===== config.mk =====
export PLATFORM = asap7
export DESIGN_NAME = inference_uart_tx
export DESIGN_NICKNAME = d
export VERILOG_FILES = /design/src/rtl/inference_uart_tx.sv
export SDC_FILE = /design/constraint.sdc
export NUM_CORES = 2
export LEC_CHECK = 0
export ABC_AREA = 0
export BUFFER_PORTS_ARGS = -buffer_cell BUFx2_ASAP7_75t_R
export CAP_MARGIN = 25
export CORE_MARGIN = 1.5
export CORE_UTILIZATION = 34
export CORNER = BC
export DETAILED_ROUTE_END_ITERATION = 10
export PLACE_DENSITY_LB_ADDON = 0.1
export SLEW_MARGIN = 10
export SYNTH_ARGS = -nofsm -noshare
export SYNTH_HDL_FRONTEND = slang
export SYNTH_SLANG_ARGS = --single-unit

===== constraint.sdc =====
# times in ps, capacitances in fF
create_clock -name clk_in -period 560 [get_ports clk_in]
set_input_delay 84 -clock clk_in [delete_from_list [all_inputs] [get_ports clk_in]]
set_output_delay 84 -clock clk_in [all_outputs]
set_load 2 [all_outputs]

===== src/rtl/inference_uart_tx.sv =====
// Buffers CPU inference frames in a small FIFO and serializes each one as 8N1 UART:
// an optional sync byte first, then the frame bytes, least-significant byte first.
module inference_uart_tx #(
    parameter int         X_SIZE      = 512,
    parameter int         FIFO_DEPTH  = 4,
    parameter int         BAUD_DIV    = 868,
    parameter int         SYNC_ENABLE = 1,
    parameter logic [7:0] SYNC_BYTE   = 8'hA5
) (
    input  logic                            clk_in,
    input  logic                            rst_n_in,
    input  logic [X_SIZE-1:0]               inference_in,
    input  logic                            inference_valid_in,
    output logic                            tx_out,
    output logic                            busy_out,
    output logic                            overflow_out,
    output logic [$clog2(FIFO_DEPTH+1)-1:0] frames_pending_out
);
    localparam int NUM_BYTES   = X_SIZE / 8;
    localparam int TOTAL_BYTES = NUM_BYTES + ((SYNC_ENABLE != 0) ? 1 : 0);
    localparam int PTR_W       = $clog2(FIFO_DEPTH);
    localparam int CNT_W       = $clog2(FIFO_DEPTH + 1);
    localparam int BAUD_W      = (BAUD_DIV > 1) ? $clog2(BAUD_DIV) : 1;
    localparam int BYTE_W      = (TOTAL_BYTES > 1) ? $clog2(TOTAL_BYTES) : 1;

    localparam logic [1:0] S_IDLE  = 2'd0;
    localparam logic [1:0] S_START = 2'd1;
    localparam logic [1:0] S_DATA  = 2'd2;
    localparam logic [1:0] S_STOP  = 2'd3;

    logic [X_SIZE-1:0] r_mem [FIFO_DEPTH];
    logic [PTR_W-1:0]  r_wr_ptr;
    logic [PTR_W-1:0]  r_rd_ptr;
    logic [CNT_W-1:0]  r_count;
    logic              r_overflow;

    logic [1:0]        r_state;
    logic [BAUD_W-1:0] r_baud_cnt;
    logic [2:0]        r_bit_idx;
    logic [BYTE_W-1:0] r_byte_idx;
    logic [X_SIZE-1:0] r_frame_q;
    logic              r_tx;

    logic              w_pop;
    logic              w_full;
    logic              w_push;
    logic              w_baud_wrap;
    logic              w_sync_slot;
    logic              w_last_byte;
    logic [7:0]        w_cur_byte;
    logic              w_next_bit;

    assign w_pop       = (r_state == S_IDLE) && (r_count != '0);
    assign w_full      = (r_count == CNT_W'(FIFO_DEPTH));
    // A pop in the same cycle frees the slot, so a full FIFO still accepts.
    assign w_push      = inference_valid_in && (!w_full || w_pop);
    assign w_baud_wrap = (r_baud_cnt == BAUD_W'(BAUD_DIV - 1));
    assign w_sync_slot = (SYNC_ENABLE != 0) && (r_byte_idx == '0);
    assign w_last_byte = (r_byte_idx == BYTE_W'(TOTAL_BYTES - 1));
    assign w_cur_byte  = w_sync_slot ? SYNC_BYTE : r_frame_q[7:0];
    assign w_next_bit  = w_cur_byte[r_bit_idx + 3'd1];

    always_ff @(posedge clk_in) begin
        if (w_push) begin
            r_mem[r_wr_ptr] <= inference_in;
        end
    end

    always_ff @(posedge clk_in) begin
        if (!rst_n_in) begin
            r_wr_ptr   <= '0;
            r_rd_ptr   <= '0;
            r_count    <= '0;
            r_overflow <= 1'b0;
        end else begin
            if (w_push) begin
                r_wr_ptr <= r_wr_ptr + 1'b1;
            end
            if (w_pop) begin
                r_rd_ptr <= r_rd_ptr + 1'b1;
            end
            if (w_push && !w_pop) begin
                r_count <= r_count + CNT_W'(1);
            end else if (w_pop && !w_push) begin
                r_count <= r_count - CNT_W'(1);
            end
            if (inference_valid_in && !w_push) begin
                r_overflow <= 1'b1;
            end
        end
    end

    always_ff @(posedge clk_in) begin
        if (!rst_n_in || r_state == S_IDLE || w_baud_wrap) begin
            r_baud_cnt <= '0;
        end else begin
            r_baud_cnt <= r_baud_cnt + 1'b1;
        end
    end

    // r_tx is registered from the next-state decision so the line changes on the transition edge.
    always_ff @(posedge clk_in) begin
        if (!rst_n_in) begin
            r_state    <= S_IDLE;
            r_bit_idx  <= '0;
            r_byte_idx <= '0;
            r_frame_q  <= '0;
            r_tx       <= 1'b1;
        end else begin
            case (r_state)
                S_IDLE: begin
                    if (w_pop) begin
                        r_frame_q  <= r_mem[r_rd_ptr];
                        r_byte_idx <= '0;
                        r_bit_idx  <= '0;
                        r_tx       <= 1'b0;
                        r_state    <= S_START;
                    end
                end
                S_START: begin
                    if (w_baud_wrap) begin
                        r_bit_idx <= '0;
                        r_tx      <= w_cur_byte[0];
                        r_state   <= S_DATA;
                    end
                end
                S_DATA: begin
                    if (w_baud_wrap) begin
                        if (r_bit_idx == 3'd7) begin
                            r_tx    <= 1'b1;
                            r_state <= S_STOP;
                        end else begin
                            r_bit_idx <= r_bit_idx + 3'd1;
                            r_tx      <= w_next_bit;
                        end
                    end
                end
                S_STOP: begin
                    if (w_baud_wrap) begin
                        if (w_last_byte) begin
                            r_tx    <= 1'b1;
                            r_state <= S_IDLE;
                        end else begin
                            r_byte_idx <= r_byte_idx + 1'b1;
                            r_tx       <= 1'b0;
                            r_state    <= S_START;
                            if (!w_sync_slot) begin
                                r_frame_q <= r_frame_q >> 8;
                            end
                        end
                    end
                end
                default: begin
                    r_tx    <= 1'b1;
                    r_state <= S_IDLE;
                end
            endcase
        end
    end

    assign tx_out             = r_tx;
    assign busy_out           = (r_state != S_IDLE);
    assign overflow_out       = r_overflow;
    assign frames_pending_out = r_count;

endmodule


* Yosys cells after proc, flatten, opt, wreduce, memory -nomap -nowiden
Memories as Yosys holds them, arrays and structs flattened. A register that Yosys moved wholly into a read port is not among the register bits.
Cells that the tools add are included.
W data, S select, Z words.
** Cells by class
- $add $sub $neg :: 7
- $lt $le $gt $ge :: 1
- Equal/unequal tests :: 15
- Multiplexer cells :: 37
- Reduce and logical (&&, ||, !) cells :: 24
** Operator list (count)
- $mux W512 :: 4
- $pmux W512 S2 :: 1
- $mux W7 :: 3
- $mux W3 :: 6
- $ne A2 B2 Y1 const B :: 8
- $reduce_and A5 Y1 :: 3
- $mux W2 :: 7
- $pmux W7 S2 :: 1
- $add A10 B1 Y10 const B :: 1
- $eq A10 B10 Y1 const B :: 1
- $mux W1 :: 10
- $pmux W3 S3 :: 1
- $mux W8 :: 1
- $pmux W2 S4 :: 1
- $reduce_and A4 Y1 :: 2
- $add A7 B1 Y7 const B :: 1
- $eq A7 B7 Y1 const B :: 1
- $logic_not A7 Y1 :: 1
- $add A3 B1 Y3 const B :: 2
- $eq A3 B3 Y1 const B :: 2
- $reduce_bool A2 Y1 :: 3
- $reduce_bool A3 Y1 :: 2
- $logic_and A1 B1 Y1 :: 5
- $add A2 B1 Y2 const B :: 2
- 9 further kinds :: 15
** Word-level totals
- Register bits after elaboration :: 543
- Memory bits (writable) :: 2048
- Memories :: 1
** Memories
- r_mem :: depth 4, width 512, read ports 1, clocked after memory_dff 1, wr ports 1, RTL line 31 : logic [X_SIZE-1:0] r_mem [FIFO_DEPTH];

* Longest topological paths before layout
- Word-level depth :: 8
- Depth in mapped cells :: 11
- Mapped depth without buffers :: 7

* Least setup slack after synthesis
Ideal clock, no wire load.
- Path type :: register to register
- From :: reg r_state[1]
- To :: reg r_frame_q[100]
- Library setup time :: 15.1 ps
- Data arrival time :: 218.5 ps
- Slack :: 326.5 ps
- Cell stages (with the launch flop) :: 12
- Clock period less this slack :: 233.5 ps
- Cells stage by stage :: DFFHQNx1 > BUFx6f > AND2x4 > INVx5 > OR2x2 > BUFx6f > OAI21x1 > BUFx12f > BUFx12f > BUFx6f > NOR2x1 > OA21x2
** On the way
- Longest elaborated chain between the ends :: 4
** Ends and longest elaborated chain
- start, declared :: RTL line 37 : logic [1:0] r_state;
- start signal, assigned :: RTL line 104 : r_state <= S_IDLE;
- start signal, assigned :: RTL line 117 : r_state <= S_START;
- start signal, assigned :: RTL line 124 : r_state <= S_DATA;
- $logic_not A2 Y1 :: RTL line 53, 110
- $logic_and A1 B1 Y1 :: RTL line 53 : assign w_pop = (r_state == S_IDLE) && (r_count != '0);
- $ne A2 B2 Y1 (no source line)
- $reduce_and A5 Y1 (no source line)
- end signal, assigned :: RTL line 113 : r_frame_q <= r_mem[r_rd_ptr];
- end signal, assigned :: RTL line 148 : r_frame_q <= r_frame_q >> 8;
- end, declared :: RTL line 41 : logic [X_SIZE-1:0] r_frame_q;
Parallel ways exist; a longest one is shown, timed or not.
A chain may end at the register's enable or synchronous reset.

* Worst setup path in the final report
- From :: reg r_state[0]
- To :: reg r_frame_q[338]
Same word-level chain as after synthesis.

==> qor.yml <==
root_buffer: "BUFx16f"
crit_arrival_ps: 547
antenna_left: 0
path_class: "flip-flop to flip-flop"
dieArea_sq_um: 5418
post-route-util: 0.3897
grt_max_degree: 112
die_h_um: 73.61
violations: "slew limit"
dr_total_vias: 122300
multiInputGateArea_sq_um: 784.6
synthesis.nets: 14080
drt_iter0_markers: 2782
fin_cells: 16400
design.core.area_sq_um: 4974
grt_setup_unrepaired: "false"
cp.required_ps: 654
r2r_end: "r_frame_q[338]"
cts_hold_repair.buffers: 2055
yosysWarnings: 1
routed_wl_um: 44620
grt_pass1_vias: 112800
cts_sinks: 2593
clk_latency_ps: 107
crit_end: "r_frame_q[338]"
num_rows: 261
nFillCells: 24050
wl_per_cell_um: 2.720
hold_path_class: "input port to flip-flop"
areaGrowthSynthToFinish_pct: 14.35
synth-seq-cells: 2593
start_kind: "flip-flop"
reg2reg_depth: 6
yosysTopAreaCell: "DFFHQNx1"
period_share: 0.8095
slew_viol_final: 18
layout_common_cells: "BUFx2, DFFHQNx1, AO21x1"
powerDensity_nw_per_um2: 16290
diodes: 0
cts_made_buffers: 152
cap_violations: 0
start_util: 0.3408
dieWidth_um: 73.61
grt.total_usage: 0.09529
crit_fanout: 87
htree_levels: 4
setup.worst_path.start: "r_state[0]"
synth_seq_area_share: 0.4461
fin_skew_ps: 9.632
synth_top_area_frac: 0.4461
postCtsSetupBuffers: 0
grt_pass1_wl_um: 66020
maxSlewHeadroom: -0.02294
cts_tree: "built"
syn_area_per_cell_sq_um: 0.1249
layout_commonest_cell: "BUFx2"
worstMarginPinSlew_ps: 327.3
period_needed_ps: 453.3
area.sequential_sq_um: 756.2
place_congestion: 0.5467
io_pins: 521
netlist_top_cells_area: "DFFHQNx1, AO21x1, NOR2x1"
ctsResizeCount: 0
clock_path_buffers: 4
status: "complete, but fails checks"
ir_worst_vdd_mv: 7.765
hpwl_um: 27040
io_buffers: 520
rrSetupSlack_ps: 107
setup-tns-final_ps: 0
max_freq_ghz: 2.206
r2r_start: "r_state[0]"
clk_pin_slew_worst_paths_ps: 14
hold_viol: 0
power.leakage_nw: 1249
setup_viol: 0
drc: 0
worst_setup_path_end_kind: "flip-flop"
viasPerCell: 7.459
overflow: 0
synthesis.area_sq_um: 1695
yosysUniqueCellTypes: 32
synth_cells: 13570
place_inst: 14070
nets: 16010
dr.pass1.iters: 5
drive_gt1_frac: 0.3685
cells in the mapped netlist (all sizes together):
library cell	count
AO221	2
AND3	30
OR4	2
XNOR2	6
OAI21	7
AOI21	4
AND4	9
DFFHQN	2593
OR3	517
AND5	1
OR2	8
BUF	1087
OA211	1537
AO31	1
AO32	4
AO21	2059
NAND3	2
OAI22	1
XOR2	2
NAND2	1036
INV	1550
OA21	521
AND2	533
NOR2	2057
critical path: stages, from the launching register on:
cell and delay, ps:
DFFHQNx1 70, NOR2x2 47, BUFx6f 34, BUFx6f 71, OR3x1 38, OA211x2 27
OA21x2 18
area by class of cell:
cell class,instances,area share
flip-flops and latches,2593,0.3901
multi-input cells,8339,0.4048
clock buffers,240,0.04209
inverters,1550,0.03502
clock inverters,31,0.002129
well taps,785,0.01181
repair buffers,2863,0.1140
power by group:
part | switching [mW] | total (mW) | internal [mW]
clock | 2.69 | 7.05 | 4.35
combinational | 5.14 | 11.6 | 6.46
sequential | 1.68 | 12.9 | 11.3
routing by layer:
layer	global-route usage	routed length (um)
M2	0.2383	19650
M7	0	0
M5	0.01208	837
M6	0	0
M3	0.1963	21470
M4	0.01495	2655
registers in the layout, indices dropped and copies added, names as in the netlist, named ones only:
| signal | flops |
|---|---|
| r_mem | 2048 |
| r_frame_q | 512 |
| r_baud_cnt | 10 |
| r_byte_idx | 7 |
| frames_pending_out | 3 |
| r_bit_idx | 3 |
| r_rd_ptr | 2 |
| r_state | 2 |
| r_wr_ptr | 2 |
| overflow_out | 1 |
| tx_out | 1 |
kinds of logic after synthesis:
logic type	count (synthesis)	share of synthesized area
AND/OR/NAND/NOR	4195	0.2169
buffers and inverters	2637	0.09142
flip-flops	2593	0.4461
XOR/XNOR	8	0.0007570
AO/OA/AOI/OAI	4136	0.2448
worst min path at each step:
stage	start	to	slack [ps]	cells after the start
4_1_cts	inference_in[113]	r_mem[0][113]	0.09	4
3_3_place_gp	r_mem[3][66]	r_mem[3][66]	45	2
6_report	inference_in[90]	r_mem[1][90]	26	4
2_1_floorplan	r_mem[3][0]	r_mem[3][0]	44	2
5_1_grt	inference_in[7]	r_mem[0][7]	14	4
3_5_place_dp	r_mem[3][228]	r_mem[3][228]	44	2
through the flow:
stage	setup slack (ps)	hold WS [ps]	power (mW)	area, sq um
after floorplan	326.5	43.65	22.91	1695
after global placement	156.6	44.50	23.96	1702
after detailed placement	154.3	44.45	24.02	1702
after CTS	158.4	0.09293	31.70	1938
after global routing	119.4	14.49	32.62	1938
final	106.7	25.88	31.57	1938
No activity file was read; power rests on OpenSTA's default activity.
